**src/rtl/guess_judge_pkg.sv**
```systemverilog
// guess_pkg: shared state encoding, digit sizes and digit positions for the guess judge
//   no ports; imported by guess_judge_if, guess_digit_check and guess_judge
package guess_pkg;
  localparam int DIGIT_W = 4;
  localparam int NUM_DIGITS = 4;
  localparam int D_1 = 0;
  localparam int D_2 = 1;
  localparam int D_3 = 2;
  localparam int D_4 = 3;
  typedef enum logic [1:0] {IDLE, CHECK, SCAN, REPORT} state_e;
  typedef logic [DIGIT_W-1:0] digit_t;
endpackage

```
**src/rtl/guess_judge_if.sv**
```systemverilog
// guess_judge_if: request/result bundle between digit controller, judge and display
//   master drives start/new_game/q1..q4/a1..a4 and reads the results
//   slave (the judge) drives busy/done/count_a/count_b/invalid/win/attempts/game_over
interface guess_judge_if #(parameter int ATT_W = 4);
  import guess_pkg::*;
  logic start, new_game;
  digit_t q1, q2, q3, q4, a1, a2, a3, a4;
  logic busy, done, invalid, win, game_over;
  logic [2:0] count_a, count_b;
  logic [ATT_W-1:0] attempts;
  modport master (
    output start, new_game, q1, q2, q3, q4, a1, a2, a3, a4,
    input busy, done, count_a, count_b, invalid, win, attempts, game_over
  );
  modport slave (
    input start, new_game, q1, q2, q3, q4, a1, a2, a3, a4,
    output busy, done, count_a, count_b, invalid, win, attempts, game_over
  );
endinterface

```
**src/rtl/guess_judge_digit_check.sv**
```systemverilog
// guess_digit_check: flags a four-digit group holding a repeated digit or a digit above DIGIT_MAX
//   d   : the four digits, index 0 = rightmost position
//   bad : high when the group cannot be judged
module guess_digit_check import guess_pkg::*; #(
  parameter int DIGIT_MAX = 9
) (
  input  digit_t d [NUM_DIGITS],
  output logic   bad
);
  always_comb begin
    bad = 1'b0;
    for (int x = 0; x < NUM_DIGITS; x++) begin
      bad = bad | (d[x] > DIGIT_W'(DIGIT_MAX));
      for (int y = x + 1; y < NUM_DIGITS; y++)
        bad = bad | (d[x] == d[y]);
    end
  end
endmodule

```
**src/rtl/guess_judge.sv**
```systemverilog
// guess_judge: snapshots question/answer digits on start, validates them and scores xAyB over 16 pair compares
//   clock, reset : rising-edge clock, synchronous active-high reset
//   bus (slave)  : start/new_game and digits in; busy/done/counts/invalid/win/attempts/game_over out
module guess_judge import guess_pkg::*; #(
  parameter int MAX_ATTEMPTS = 10,
  parameter int ATT_W = 4,
  parameter int DIGIT_MAX = 9
) (
  input logic clock,
  input logic reset,
  guess_judge_if.slave bus
);
  state_e state_q, state_d;
  digit_t q_q [NUM_DIGITS], q_d [NUM_DIGITS], a_q [NUM_DIGITS], a_d [NUM_DIGITS];
  logic [3:0] idx_q, idx_d;
  logic [2:0] acc_a_q, acc_a_d, acc_b_q, acc_b_d, count_a_q, count_a_d, count_b_q, count_b_d;
  logic bad_q, bad_d, invalid_q, invalid_d, win_q, win_d, over_q, over_d;
  logic busy_q, busy_d, done_q, done_d;
  logic [ATT_W-1:0] att_q, att_d, att_inc;
  logic q_bad, a_bad, idle_free, hit;
  guess_digit_check #(.DIGIT_MAX(DIGIT_MAX)) u_q_check (.d(q_q), .bad(q_bad));
  guess_digit_check #(.DIGIT_MAX(DIGIT_MAX)) u_a_check (.d(a_q), .bad(a_bad));
  // idx_q walks the 16 pairs: upper bits pick the question digit, lower bits the answer digit
  assign hit = q_q[idx_q[3:2]] == a_q[idx_q[1:0]];
  // the done cycle is already IDLE but still busy, so requests wait one more cycle
  assign idle_free = state_q == IDLE && !busy_q;
  assign att_inc = att_q == ATT_W'(MAX_ATTEMPTS) ? att_q : att_q + 1'b1;
  always_comb begin
    state_d = state_q;
    q_d = q_q;
    a_d = a_q;
    idx_d = idx_q;
    acc_a_d = acc_a_q;
    acc_b_d = acc_b_q;
    bad_d = bad_q;
    count_a_d = count_a_q;
    count_b_d = count_b_q;
    invalid_d = invalid_q;
    win_d = win_q;
    over_d = over_q;
    att_d = att_q;
    busy_d = state_q != IDLE;
    done_d = 1'b0;
    case (state_q)
      IDLE: begin
        if (idle_free && bus.new_game) begin
          att_d = '0;
          win_d = 1'b0;
          over_d = 1'b0;
        end else if (idle_free && bus.start && !over_q) begin
          q_d[D_1] = bus.q1;
          q_d[D_2] = bus.q2;
          q_d[D_3] = bus.q3;
          q_d[D_4] = bus.q4;
          a_d[D_1] = bus.a1;
          a_d[D_2] = bus.a2;
          a_d[D_3] = bus.a3;
          a_d[D_4] = bus.a4;
          acc_a_d = '0;
          acc_b_d = '0;
          idx_d = '0;
          state_d = CHECK;
        end
      end
      CHECK: begin
        bad_d = q_bad | a_bad;
        idx_d = '0;
        state_d = bad_d ? REPORT : SCAN;
      end
      SCAN: begin
        acc_a_d = hit && idx_q[3:2] == idx_q[1:0] ? acc_a_q + 1'b1 : acc_a_q;
        acc_b_d = hit && idx_q[3:2] != idx_q[1:0] ? acc_b_q + 1'b1 : acc_b_q;
        idx_d = idx_q + 1'b1;
        state_d = idx_q == 4'd15 ? REPORT : SCAN;
      end
      REPORT: begin
        count_a_d = bad_q ? 3'd0 : acc_a_q;
        count_b_d = bad_q ? 3'd0 : acc_b_q;
        invalid_d = bad_q;
        att_d = bad_q ? att_q : att_inc;
        win_d = win_q | (!bad_q && acc_a_q == 3'd4);
        over_d = over_q | win_d | (att_d == ATT_W'(MAX_ATTEMPTS));
        done_d = 1'b1;
        state_d = IDLE;
      end
    endcase
  end
  always_ff @(posedge clock) begin
    if (reset) begin
      state_q <= IDLE;
      q_q <= '{default: '0};
      a_q <= '{default: '0};
      idx_q <= '0;
      acc_a_q <= '0;
      acc_b_q <= '0;
      bad_q <= 1'b0;
      count_a_q <= '0;
      count_b_q <= '0;
      invalid_q <= 1'b0;
      win_q <= 1'b0;
      over_q <= 1'b0;
      att_q <= '0;
      busy_q <= 1'b0;
      done_q <= 1'b0;
    end else begin
      state_q <= state_d;
      q_q <= q_d;
      a_q <= a_d;
      idx_q <= idx_d;
      acc_a_q <= acc_a_d;
      acc_b_q <= acc_b_d;
      bad_q <= bad_d;
      count_a_q <= count_a_d;
      count_b_q <= count_b_d;
      invalid_q <= invalid_d;
      win_q <= win_d;
      over_q <= over_d;
      att_q <= att_d;
      busy_q <= busy_d;
      done_q <= done_d;
    end
  end
  assign bus.busy = busy_q;
  assign bus.done = done_q;
  assign bus.count_a = count_a_q;
  assign bus.count_b = count_b_q;
  assign bus.invalid = invalid_q;
  assign bus.win = win_q;
  assign bus.attempts = att_q;
  assign bus.game_over = over_q;
endmodule

```
**src/flat_wrapper.sv**
```systemverilog
// flat-port wrapper written by rule: the top's interface ports become plain ports
module guess_judge_flat import guess_pkg::*;
#(
  parameter int MAX_ATTEMPTS = 10,
  parameter int ATT_W = 4,
  parameter int DIGIT_MAX = 9
)
  (clock, reset, bus_start, bus_new_game, bus_q1, bus_q2, bus_q3, bus_q4, bus_a1, bus_a2, bus_a3, bus_a4, bus_busy, bus_done, bus_count_a, bus_count_b, bus_invalid, bus_win, bus_attempts, bus_game_over);
  guess_judge_if #(.ATT_W(ATT_W)) bus_i ();
  input logic clock;
  input logic reset;
  input wire logic [$bits(bus_i.start)-1:0] bus_start;
  input wire logic [$bits(bus_i.new_game)-1:0] bus_new_game;
  input wire logic [$bits(bus_i.q1)-1:0] bus_q1;
  input wire logic [$bits(bus_i.q2)-1:0] bus_q2;
  input wire logic [$bits(bus_i.q3)-1:0] bus_q3;
  input wire logic [$bits(bus_i.q4)-1:0] bus_q4;
  input wire logic [$bits(bus_i.a1)-1:0] bus_a1;
  input wire logic [$bits(bus_i.a2)-1:0] bus_a2;
  input wire logic [$bits(bus_i.a3)-1:0] bus_a3;
  input wire logic [$bits(bus_i.a4)-1:0] bus_a4;
  output wire logic [$bits(bus_i.busy)-1:0] bus_busy;
  output wire logic [$bits(bus_i.done)-1:0] bus_done;
  output wire logic [$bits(bus_i.count_a)-1:0] bus_count_a;
  output wire logic [$bits(bus_i.count_b)-1:0] bus_count_b;
  output wire logic [$bits(bus_i.invalid)-1:0] bus_invalid;
  output wire logic [$bits(bus_i.win)-1:0] bus_win;
  output wire logic [$bits(bus_i.attempts)-1:0] bus_attempts;
  output wire logic [$bits(bus_i.game_over)-1:0] bus_game_over;
  assign bus_i.start = bus_start;
  assign bus_i.new_game = bus_new_game;
  assign bus_i.q1 = bus_q1;
  assign bus_i.q2 = bus_q2;
  assign bus_i.q3 = bus_q3;
  assign bus_i.q4 = bus_q4;
  assign bus_i.a1 = bus_a1;
  assign bus_i.a2 = bus_a2;
  assign bus_i.a3 = bus_a3;
  assign bus_i.a4 = bus_a4;
  assign bus_busy = bus_i.busy;
  assign bus_done = bus_i.done;
  assign bus_count_a = bus_i.count_a;
  assign bus_count_b = bus_i.count_b;
  assign bus_invalid = bus_i.invalid;
  assign bus_win = bus_i.win;
  assign bus_attempts = bus_i.attempts;
  assign bus_game_over = bus_i.game_over;
  guess_judge #(.MAX_ATTEMPTS(MAX_ATTEMPTS), .ATT_W(ATT_W), .DIGIT_MAX(DIGIT_MAX)) u_core (.clock(clock), .reset(reset), .bus(bus_i));
endmodule
```
**config.mk**
```make
export PLATFORM = asap7
export DESIGN_NAME = guess_judge_flat
export DESIGN_NICKNAME = d
export VERILOG_FILES = /design/src/rtl/guess_judge_pkg.sv /design/src/rtl/guess_judge_if.sv /design/src/rtl/guess_judge_digit_check.sv /design/src/rtl/guess_judge.sv /design/src/flat_wrapper.sv
export SDC_FILE = /design/constraint.sdc
export NUM_CORES = 1
export LEC_CHECK = 0
export BUFFER_PORTS_ARGS = -buffer_cell BUFx3_ASAP7_75t_R
export CORE_MARGIN = 2.5
export CORE_UTILIZATION = 35
export CORNER = BC
export DETAILED_ROUTE_END_ITERATION = 16
export GPL_TIMING_DRIVEN = 0
export PLACE_DENSITY_LB_ADDON = 0.12
export SKIP_LAST_GASP = 1
export SYNTH_ARGS = -nofsm -noshare
export SYNTH_HDL_FRONTEND = slang
export SYNTH_HIERARCHICAL = 1
export SYNTH_MINIMUM_KEEP_SIZE = 0
export SYNTH_SLANG_ARGS = --single-unit
```
**constraint.sdc**
```tcl
# times in ps, capacitances in fF
create_clock -name clock -period 520 [get_ports clock]
set_input_delay 26 -clock clock [delete_from_list [all_inputs] [get_ports clock]]
set_output_delay 26 -clock clock [all_outputs]
set_load 1 [all_outputs]
```
Word-level counts from Yosys, hierarchy flattened
Cells that the tools add are included.

storage, ports and cells
  output and inout bits = 15
  word-level logic and storage cells = 138
  flip-flop bits (word level) = 60
  input port bits = 36

operators by class
  reductions and logical operators = 21
  bitwise operators = 25
  $lt $le $gt $ge = 10
  equality and inequality tests = 27
  mux-type cells = 30
  add/subtract/negate cells = 4

operators with widths
  operator               count
  $eq A4 B4 Y1           13
  $mux W4                9
  $gt A4 B4 Y1 const B   8
  $or A1 B1 Y1           22
  $mux W3                6
  $bmux W4 S2            2
  $eq A4 B4 Y1 const B   3
  $pmux W3 S2            2
  $pmux W4 S3            1
  $add A4 B1 Y4 const B  2
  $pmux W2 S4            1
  $pmux W4 S2            1
  $reduce_and A4 Y1      2
  $logic_and A1 B1 Y1    7
  $add A3 B1 Y3 const B  2
  $ge A3 B3 Y1 const B   2
  $ne A2 B2 Y1 const B   3
  $not A2 Y3             2
  $reduce_and A3 Y1      2
  $reduce_bool A2 Y1     3
  $eq A2 B2 Y1 const B   2
  $mux W1                4
  $mux W2                2
  $ne A2 B1 Y1 const B   2
  10 further kinds       14

Depth between registers and ports, before layout
Gate-level depths: netlist of the first run.

  depth after elaboration = 13
  mapped depth = 9
  gate-level depth less buffers = 8

By module
Netlist of the first run, hierarchy kept.

by module, submodules not included
  module             area each (um^2)  instances  cells each  seq. area each (um^2)
  guess_judge        45.431            1          364         17.496
  guess_digit_check  5.176             2          37          0.000

Worst setup path after synthesis of the first run
OpenSTA, ideal clock, no wires.

  path kind = flip-flop to flip-flop
  start = reg u_core.idx_q[3]
  end = reg u_core.acc_b_q[2]
  slack = 303.9 ps
  period minus slack after synthesis = 216.1 ps
  arrival time = 200.8 ps
  buffers on the path = 2
  library setup time = 15.3 ps
  data required time = 504.7 ps
  stages on the path, launching flop included = 9
  path through = DFFHQNx1 BUFx12f BUFx12f OA211x2 OR4x1 AO22x2 NOR3x2 AO221x1 AO32x2

on the way
  cells in the longest elaborated chain, start to end = 8
  elaborated cells on any way between the ends = 9
  those cells by class = eq/ne: 3; mux: 3; bitwise: 1; reduce/logical: 2

RTL lines
  what                                         RTL line            source
  start: declaration                           guess_judge.sv:15   logic [3:0] idx_q, idx_d;
  start signal: assignment                     guess_judge.sv:109  idx_q <= idx_d;
  $not A2 Y3 (not written as such)             guess_judge.sv:24   assign hit = q_q[idx_q[3:2]] == a_q[idx_q[1:0]];
  $bmux W4 S2                                  guess_judge.sv:24
  $mux W4 (not written as such) (2 in series)  guess_judge.sv:24
  $eq A4 B4 Y1                                 guess_judge.sv:24
  $logic_and A1 B1 Y1 (*)                      guess_judge.sv:72   acc_b_d = hit && idx_q[3:2] != idx_q[1:0] ? acc_b_q + 1'b1 : acc_b_q;
  $ne A2 B1 Y1 (no line) (*)                   -
  $reduce_and A4 Y1 (no line) (*)              -
  end signal: assignment                       guess_judge.sv:95   acc_b_q <= '0;
  end signal: assignment                       guess_judge.sv:111  acc_b_q <= acc_b_d;
  end: declaration                             guess_judge.sv:16   logic [2:0] acc_a_q, acc_a_d, acc_b_q, acc_b_d, count_a_q, count_a_d, count_b_q, count_b_d;

Mark *: on every way between the ends. The rest lies on a longest branch, timed or not. The select of a mux whose other input is x is not followed.
A chain may end at the register's enable or synchronous reset.

Final worst setup path of the first run
  start = reg u_core.state_q[1]
  end = reg u_core/q_q[0] (netlist name)

on the way
  cells in the longest elaborated chain, start to end = 5
  elaborated cells on any way between the ends = 7
  those cells by class = bitwise: 1; reduce/logical: 6

RTL lines
  what                                                      RTL line                              source
  start: declaration                                        guess_judge.sv:13                     state_e state_q, state_d;
  start signal: assignment                                  guess_judge.sv:106                    state_q <= state_d;
  $logic_not A2 Y1 (*)                                      guess_judge.sv:26, guess_judge.sv:44
  $logic_and A1 B1 Y1                                       guess_judge.sv:26                     assign idle_free = state_q == IDLE && !busy_q;
  $logic_and A1 B1 Y1 (on tied branches)                    guess_judge.sv:50, guess_judge.sv:46
  $logic_and A1 B1 Y1 / $not A1 Y1 (equally long branches)  -
  $reduce_and A3 Y1 (no line) (*)                           -
  end signal: assignment                                    guess_judge.sv:107                    q_q <= q_d;
  end: declaration                                          guess_judge.sv:14                     digit_t q_q [NUM_DIGITS], q_d [NUM_DIGITS], a_q [NUM_DIGITS], a_d [NUM_DIGITS];

Mark *: on every way between the ends. The rest lies on a longest branch, timed or not.

==> flow_summary_export.csv, run 1 <==
group,metric,value,unit
outcome,status,"completed",
die,die-area,310.6,µm²
clock_tree,cts-root-buf,"BUFx4",
timing,maxSlewHeadroom,86.18,%
synthesis,synth-compound-area-share,21.96,%
synthesis,synth-xor-area-share,15.24,%
timing,finalWorstSetupSlack,295.2,ps
route,drc,0,
synthesis,avgSynthCellArea,0.1274,µm²
clock_tree,clk_pin_slew,16,ps
final_layout,final_area,66.95,µm²
synthesis,synth_comb_area_leader,"simple AND/OR/NAND/NOR gates",
critical_path,worst_r2r_path_depth,8,
synthesis,synth_simple_gate_area_share,22.63,%
timing,final.setup.tns,0,ps
critical_path,end_kind,"flop",
critical_path,path_common_cell,"BUFx2",
clock_tree,cts_resized,0,
critical_path,crit_required,559,ps
synthesis,synthAdderAreaFrac,0,%
timing,finalCritPeriodShare,43.23,%
timing,skew,3.321,ps
route,avgRoutedWirePerCell,2.014,µm
die,start_util,35.70,%
critical_path,crit_chain,"BUFx3 -> NAND2x1 -> AO31x2 -> AND3x1 -> BUFx2 -> BUFx2 -> OR2x2 -> OA211x2",
final_layout,fin_util,42.84,%
global_route,grt_max_degree,11,
worst_hold_path,hp-start,"bus_q2[1]",
route,drtIter0Drc,112,
timing,rsz0062_at_grt,"false",
place,dpl-instance-area,62.75,µm²
clock_tree,cts_sinks,60,
clock_tree,h-tree-depth,3,
job,maxCapViolCount,0,
timing,min_period,224.8,ps
critical_path,critical_path_class,"reg -> reg",
synthesis,yosysUniqueCellTypes,36,
final_layout,n_fill_cell,815,
die,die_x,17.62,µm
final_layout,fin_nets,567,
critical_path,critPathLaunchType,"flop",
critical_path,rrSetupSlack,295,ps
clock_tree,cts_tree,"done",
die,rows,46,
timing,drv_slew,0,
critical_path,r2r-start,"u_core/state_q[1]",
route,antenna_left,0,
final_layout,synthToLayoutAreaGrowth,20.02,%
die,dieHeight,17.62,µm
global_route,grt_remaining_overflow,0,
timing,tightestPinTransition,44.21,ps
worst_hold_path,min_to,"u_core/q_q[9]",
global_route,grt_pass1_vias,3901,
synthesis,yosysWarnings,35,
critical_path,cp_max_fo,10,
route,drt-total-wl,1.265,mm
route,first_pass_iters,4,
place,place_congestion,0.5210,
pwr,power_density,12720,nW/µm²
place,portBuffers,49,
critical_path,arrival,264,ps
pwr,power,0.0008517,W
critical_path,cpMaxStageDelayCell,"DFFHQNx1",
final_layout,final_cell_mix,"INVx1, DFFHQNx1, BUFx2",
final_layout,n_antenna_cell,0,
synthesis,synthesis.nets,474,
place,dpl.hpwl,961,µm
synthesis,synthCells,438,
timing,hold_viol,0,
die,ioPinCount,51,
worst_hold_path,hold-path-cell-count,3,
global_route,grt_use_total,5.060,%
clock_tree,cts_buffers,9,
timing,fmax,4448,MHz
route,via_per_inst,6.374,
synthesis,synthFlopType,"DFFHQNx1",
final_layout,drive_above_1_share,57.65,%
synthesis,ys_seq_area_share,31.36,%
pwr,vdd_drop_max,2231,µV
timing,finalSetupViolations,0,
clock_tree,clk_latency,47,ps
synthesis,synth_seq_cells,60,
place,dp_slack,291.4,ps
synthesis,synthesis.area,55.78,µm²
die,core-area,156.3,µm²
worst_hold_path,hold_class,"in -> reg",
clock_tree,clockBufferDepth,2,
critical_path,critPathMaxStageDelay,35,ps
pwr,p_leak,48.93,nW
critical_path,r2r-end,"u_core/q_q[0]",
route,vias,4003,
synthesis,postSynth.asyncResetShare,0,%
global_route,grt_pass1_wl,1.968,mm
==> worst max-delay path, delay by kind of cell, from the launching register on <==
kind | cells | cell delay (ps)
buf+inv | 3 | 72
simple gates | 3 | 54
compound gates | 2 | 50
flops | 1 | 35
==> what timing repair did <==
item,CTS,global route
setup buffers,0,0
hold buffers,33,0
hold endpoints to repair,33,0
setup endpoints to repair,0,0
==> final cells by class <==
type	count	area (µm²)	share of cell area (%)
timing repair buffer	82	6.692	9.996
multi-input combinational	294	33.37	49.85
inverter	60	2.624	3.920
tap	92	2.683	4.007
buffer	24	2.289	3.419
sequential	60	17.50	26.13
clock buffer	16	1.793	2.679
==> flip-flops by register name, indices dropped and copies added, names as in the netlist <==
| register | cells |
|---|---|
| u_core/bus.invalid | 1 |
| u_core/q_q | 16 |
| u_core/bad_q | 1 |
| u_core/bus.game_over | 1 |
| u_core/bus.count_a | 3 |
| u_core/bus.busy | 1 |
| u_core/bus.win | 1 |
| u_core/bus.attempts | 4 |
| u_core/bus.count_b | 3 |
| u_core/a_q | 16 |
| u_core/acc_b_q | 3 |
| u_core/state_q | 2 |
| u_core/idx_q | 4 |
| u_core/bus.done | 1 |
| u_core/acc_a_q | 3 |
==> Yosys cell counts, types with 3 or more instances <==
| library cell | instances | area (µm²) |
|---|---|---|
| BUFx2 | 17 | 1.239 |
| AND3x1 | 13 | 1.137 |
| AND4x1 | 17 | 1.735 |
| OAI22x1 | 3 | 0.4374 |
| XNOR2x2 | 52 | 8.340 |
| OR2x2 | 36 | 3.149 |
| NAND2x1 | 21 | 1.837 |
| INVx1 | 60 | 2.624 |
| DFFHQNx1 | 60 | 17.50 |
| OA21x2 | 21 | 2.143 |
| OA211x2 | 52 | 6.065 |
| AND2x2 | 15 | 1.312 |
| NOR2x1 | 12 | 1.050 |
| AO21x1 | 10 | 0.8748 |
| OAI21x1 | 4 | 0.4666 |
| AOI211x1 | 3 | 0.5249 |
| OR4x1 | 11 | 1.123 |
| BUFx3 | 3 | 0.2624 |
| OR3x1 | 6 | 0.5249 |
==> worst max path at each step <==
stage / start / end / slack, ps / depth (start not counted)
floorplan: u_core/idx_q[3] / u_core/acc_b_q[2] / 304 / 8
global placement: u_core/a_q[10] / u_core/state_q[0] / 292 / 8
detailed placement: u_core/a_q[13] / u_core/state_q[0] / 291 / 8
CTS: u_core/a_q[13] / u_core/state_q[0] / 296 / 8
global route: u_core/state_q[1] / u_core/q_q[9] / 289 / 8
finish: u_core/state_q[1] / u_core/q_q[0] / 295 / 8
==> metrics by stage <==
stage / hold WS (ps) / cells
floorplan: 37.08 / 438
global placement: 40.98 / 579
global route: 6.032 / 628
finish: 9.022 / 628
detailed placement: 40.29 / 579
CTS: 7.118 / 628
==> where the power goes <==
group / total, W / internal, W / switching, W
registers: 0.000243 / 0.000227 / 0.0000158
logic: 0.000464 / 0.000269 / 0.000194
clock network: 0.000145 / 0.0000812 / 0.0000637
==> cell families after synthesis <==
group                     after synthesis
and+or+nand+nor                       136
xor gates and xnor gates               53
DFF                                    60
AOI/OAI and AO/OA                     105
buffers and inverters                  84
==> layer usage <==
| metal | routed length, µm | global-route usage [%] | vias up | part of all wire, % |
|---|---|---|---|---|
| M3 | 581 | 9.500 | 136 | 46 |
| M7 | 0 | 0 | - | 0 |
| M6 | 0 | 0 | 0 | 0 |
| M5 | 40 | 1.801 | 0 | 3.2 |
| M1 | - | - | 1680 | - |
| M4 | 94 | 2.286 | 34 | 7.4 |
| M2 | 548 | 11.08 | 2153 | 43 |
Power figures use the tool's default switching activity.
==> run 2: changes to the inputs <==
==> constraint.sdc (replaced) <==
# times in ps, capacitances in fF
create_clock -name clock -period 230 [get_ports clock]
set_input_delay 11.5 -clock clock [delete_from_list [all_inputs] [get_ports clock]]
set_output_delay 11.5 -clock clock [all_outputs]
set_load 1 [all_outputs]
==> flow_summary_export.csv, run 2 (synthesis gave the netlist of run 1 again) <==
group,metric,value,unit
final_layout,multi_input_area,33.37,µm²
critical_path,worst_r2r_path_depth,8,
timing,skew,3.097,ps
job,maxCapViolCount,0,
worst_hold_path,hp-start,"reset",
place,dpl.hpwl,961,µm
die,ioPinCount,51,
timing,maxSlewHeadroom,85.98,%
outcome,status,"completed",
timing,drv_slew,0,
final_layout,final_cell_mix,"BUFx2, INVx1, DFFHQNx1",
timing,fmax,4476,MHz
die,die-area,310.6,µm²
place,portBuffers,49,
final_layout,drive_above_1_share,60.11,%
critical_path,crit_required,275,ps
clock_tree,clk_latency,46,ps
clock_tree,clk_pin_slew,15,ps
pwr,p_leak,50.39,nW
clock_tree,cts-root-buf,"BUFx4",
route,via_per_inst,6.330,
route,drtIter0Drc,135,
timing,tightestPinTransition,44.86,ps
route,vias,4184,
die,core-area,156.3,µm²
critical_path,critical_path_class,"reg -> reg",
route,avgRoutedWirePerCell,1.953,µm
route,drc,0,
die,start_util,35.70,%
critical_path,cp_max_fo,5,
critical_path,critPathLaunchType,"flop",
global_route,grt_pass1_wl,1.997,mm
clock_tree,cts_tree,"done",
final_layout,fin_nets,600,
pwr,power,0.001940,W
final_layout,layout_commonest_cell,"BUFx2",
timing,finalSetupViolations,0,
timing,hold_slack,2.483,ps
clock_tree,h-tree-depth,3,
clock_tree,cts_buffers,9,
die,rows,46,
pwr,vdd_drop_max,5056,µV
timing,finalCritPeriodShare,97.15,%
final_layout,n_antenna_cell,0,
critical_path,r2r-end,"u_core/state_q[0]",
final_layout,n_fill_cell,814,
route,antenna_left,0,
critical_path,r2r-start,"u_core/a_q[13]",
worst_hold_path,hold-path-cell-count,4,
final_layout,synthToLayoutAreaGrowth,24.36,%
timing,hold_viol,0,
timing,rsz0062_at_grt,"true",
final_layout,top_regs,"u_core/a_q x16, u_core/q_q x16",
clock_tree,cts_sinks,60,
critical_path,arrival,268,ps
timing,min_period,223.4,ps
worst_hold_path,min_to,"u_core/bus.attempts[2]",
critical_path,end_kind,"flop",
route,drt-total-wl,1.291,mm
final_layout,ff_latch_area,17.50,µm²
critical_path,rrSetupSlack,7,ps
global_route,grt_max_degree,11,
worst_hold_path,hold_class,"in -> reg",
pwr,power_density,27970,nW/µm²
route,first_pass_iters,3,
die,die_x,17.62,µm
global_route,grt_use_total,5.133,%
die,dieHeight,17.62,µm
global_route,grt_remaining_overflow,0,
clock_tree,clockBufferDepth,2,
place,place_congestion,0.5210,
global_route,grt_pass1_vias,3998,
## run 2: worst max-delay path, stage by stage (launching register included)
cell and delay, ps:
DFFHQNx1 40, INVx1 23, XNOR2x2 30, AND4x1 12, OR4x1 27, OR4x1 28
OA21x2 20, OA21x2 16, OA211x2 24
## run 2: metal layers
metal	global-route usage (%)	routed length (µm)
M7	0	0
M6	0	0
M2	11.04	549
M5	1.814	40
M4	2.286	95
M3	9.840	605
## run 2: how the worst max path moves through the flow
stage,from,endpoint,slack [ps],cells past startpoint
after global placement,u_core/a_q[10],u_core/state_q[0],2,8
after global routing,u_core/state_q[1],u_core/a_q[11],-0.06,8
after detailed placement,u_core/a_q[13],u_core/state_q[0],1,8
after floorplan,u_core/idx_q[3],u_core/acc_b_q[2],14,8
final,u_core/a_q[13],u_core/state_q[0],7,8
after CTS,u_core/a_q[13],u_core/state_q[0],6,8
## run 2: through the flow
| stage | utilization, % | setup TNS, ps | cell area, µm² | instances | worst slack, ps |
|---|---|---|---|---|---|
| after CTS | 44.38 | 0 | 69.36 | 661 | 5.648 |
| after global routing | 44.39 | -0.06209 | 69.37 | 661 | -0.06009 |
| after detailed placement | 40.16 | 0 | 62.75 | 579 | 1.448 |
| after global placement | 40.16 | 0 | 62.75 | 579 | 1.983 |
| after floorplan | - | 0 | 55.78 | 438 | 13.95 |
| final | 44.39 | 0 | 69.37 | 661 | 6.563 |
## run 2: power by group
part	total (W)	internal [W]	switching, W
sequential	0.000550	0.000514	0.0000359
combinational	0.00106	0.000619	0.000444
clock	0.000328	0.000184	0.000144
total	0.00194	0.00132	0.000624
## run 2: repair_timing
item | CTS | global route
resized for setup | 0 | 1
hold buffers | 66 | 0
hold endpoints to repair | 39 | 0
setup buffers | 0 | 0
setup endpoints to repair | 0 | 8
## run 2: final cells by class
| cell class | instances | share of cell area, % |
|---|---|---|
| repair buffers | 115 | 13.11 |
| clock buffers | 16 | 2.585 |
| well taps | 92 | 3.867 |
| inverters | 60 | 3.783 |
| multi-input cells | 294 | 48.11 |
| flip-flops and latches | 60 | 25.22 |
| plain buffers | 24 | 3.321 |
==> run 3: changes to the inputs <==
--- a/config.mk
+++ b/config.mk
@@ -6,7 +6,6 @@
 export NUM_CORES = 1
 export LEC_CHECK = 0
 export BUFFER_PORTS_ARGS = -buffer_cell BUFx3_ASAP7_75t_R
-export CORE_MARGIN = 2.5
 export CORE_UTILIZATION = 35
 export CORNER = BC
 export DETAILED_ROUTE_END_ITERATION = 16
==> flow_summary_export.csv, run 3 (synthesis gave the netlist of run 1 again) <==
group,metric,value,unit
timing,min_period,225.3,ps
final_layout,layout_commonest_cell,"BUFx2",
die,ioPinCount,51,
route,avgRoutedWirePerCell,1.862,µm
place,portBuffers,49,
global_route,grt-busiest-layer,"M2",
place,dpl.hpwl,889,µm
critical_path,cp_max_fo,5,
final_layout,n_fill_cell,805,
route,drtIter0Drc,88,
critical_path,critPathLaunchType,"flop",
timing,finalCritPeriodShare,97.94,%
timing,hold_viol,0,
global_route,grt_max_degree,11,
global_route,m2_usage,16.84,%
die,die_x,14.62,µm
route,first_pass_iters,4,
timing,drv_slew,0,
timing,finalWorstSetupSlack,4.736,ps
place,place_congestion,0.5329,
job,maxCapViolCount,0,
timing,rsz0062_at_grt,"false",
critical_path,critical_path_class,"reg -> reg",
clock_tree,cts_tree,"done",
clock_tree,cts_buffers,9,
final_layout,synthToLayoutAreaGrowth,24.20,%
clock_tree,clockBufferDepth,2,
route,drt-total-wl,1.231,mm
timing,skew,2.305,ps
timing,tightestPinTransition,44.85,ps
outcome,status,"completed",
final_layout,ff_latch_area,17.50,µm²
pwr,vdd_drop_max,4776,µV
die,start_util,35.70,%
clock_tree,h-tree-depth,3,
global_route,grt_use_total,7.377,%
final_layout,fin_nets,600,
timing,fmax,4439,MHz
clock_tree,cts-root-buf,"BUFx4",
final_layout,final_cell_mix,"BUFx2, INVx1, DFFHQNx1",
clock_tree,cts_sinks,60,
global_route,grt_pass1_wl,1.973,mm
pwr,p_leak,50.27,nW
route,via_per_inst,6.431,
place,dp_slack,2.016,ps
worst_hold_path,hold_class,"in -> reg",
clock_tree,clk_latency,46,ps
route,drc,0,
clock_tree,clk_pin_slew,16,ps
final_layout,multi_input_area,33.37,µm²
timing,finalSetupViolations,0,
global_route,grt_remaining_overflow,0,
timing,final.setup.tns,0,ps
die,die-area,213.9,µm²
final_layout,drive_above_1_share,60.11,%
die,rows,46,
critical_path,end_kind,"flop",
die,dieHeight,14.62,µm
critical_path,arrival,270,ps
global_route,grt_pass1_vias,4050,
timing,maxSlewHeadroom,85.98,%
pwr,power_density,27880,nW/µm²
global_route,m4_usage,1.880,%
final_layout,n_antenna_cell,0,
final_layout,top_regs,"u_core/a_q x16, u_core/q_q x16",
route,vias,4251,
die,core-area,156.3,µm²
route,antenna_left,0,
global_route,grt_use_m3,14.69,%
critical_path,crit_required,275,ps
timing,hold_slack,3.665,ps
-- run 3: cell count changes in the layout (fill, tap and decap cells not counted) --
cell,change
BUFx4f,+2
BUFx12,-1
BUFx3,-1
-- run 3: worst paths after layout --
path,end,slack (ps),cells past startpoint,start
setup / recovery,u_core/state_q[0],5,8,u_core/q_q[13]
hold / removal,u_core/bus.attempts[2],4,4,reset
setup reg to reg,u_core/state_q[0],5,8,u_core/q_q[13]
hold reg to reg,u_core/bus.invalid,41,1,u_core/bus.invalid
-- run 3: cell type report --
type,count,area share [%]
multi-input cells,294,48.17
flip-flops and latches,60,25.25
repair buffers,115,13.13
well taps,92,3.872
inverters,60,3.788
plain buffers,24,3.304
clock buffers,16,2.483
-- run 3: power breakdown --
part	internal (W)	switching [W]
clock network	0.000170	0.000146
registers	0.000514	0.0000364
logic	0.000618	0.000447
-- run 3: critical path, cell delays in order, from the launching register on --
cell	delay (ps)
DFFHQNx1	42
INVx1	23
XNOR2x2	30
AND4x1	12
OR4x1	27
OR4x1	29
OA21x2	19
OA21x2	16
OA211x2	24
-- run 3: repair_timing --
item / CTS / global route
endpoints found under the hold margin: 39 / 0
hold buffers: 66 / 0
setup buffers: 0 / 0
resized for setup: 0 / 0
-- run 3: routing by layer --
layer / vias to the layer above / wire (µm)
M1: 1746 / -
M2: 2324 / 537
M3: 151 / 603
M4: 30 / 58
M5: 0 / 32
M6: 0 / 0
M7: - / 0
-- run 3: stage by stage --
stage	cell area (µm²)	util, %	instances	power (W)
floorplan	55.78	-	438	0.001488
global placement	62.75	40.16	579	0.001598
detailed placement	62.75	40.16	579	0.001604
CTS	69.28	44.34	661	0.001939
global route	69.28	44.34	661	0.001997
finish	69.28	44.34	661	0.001931
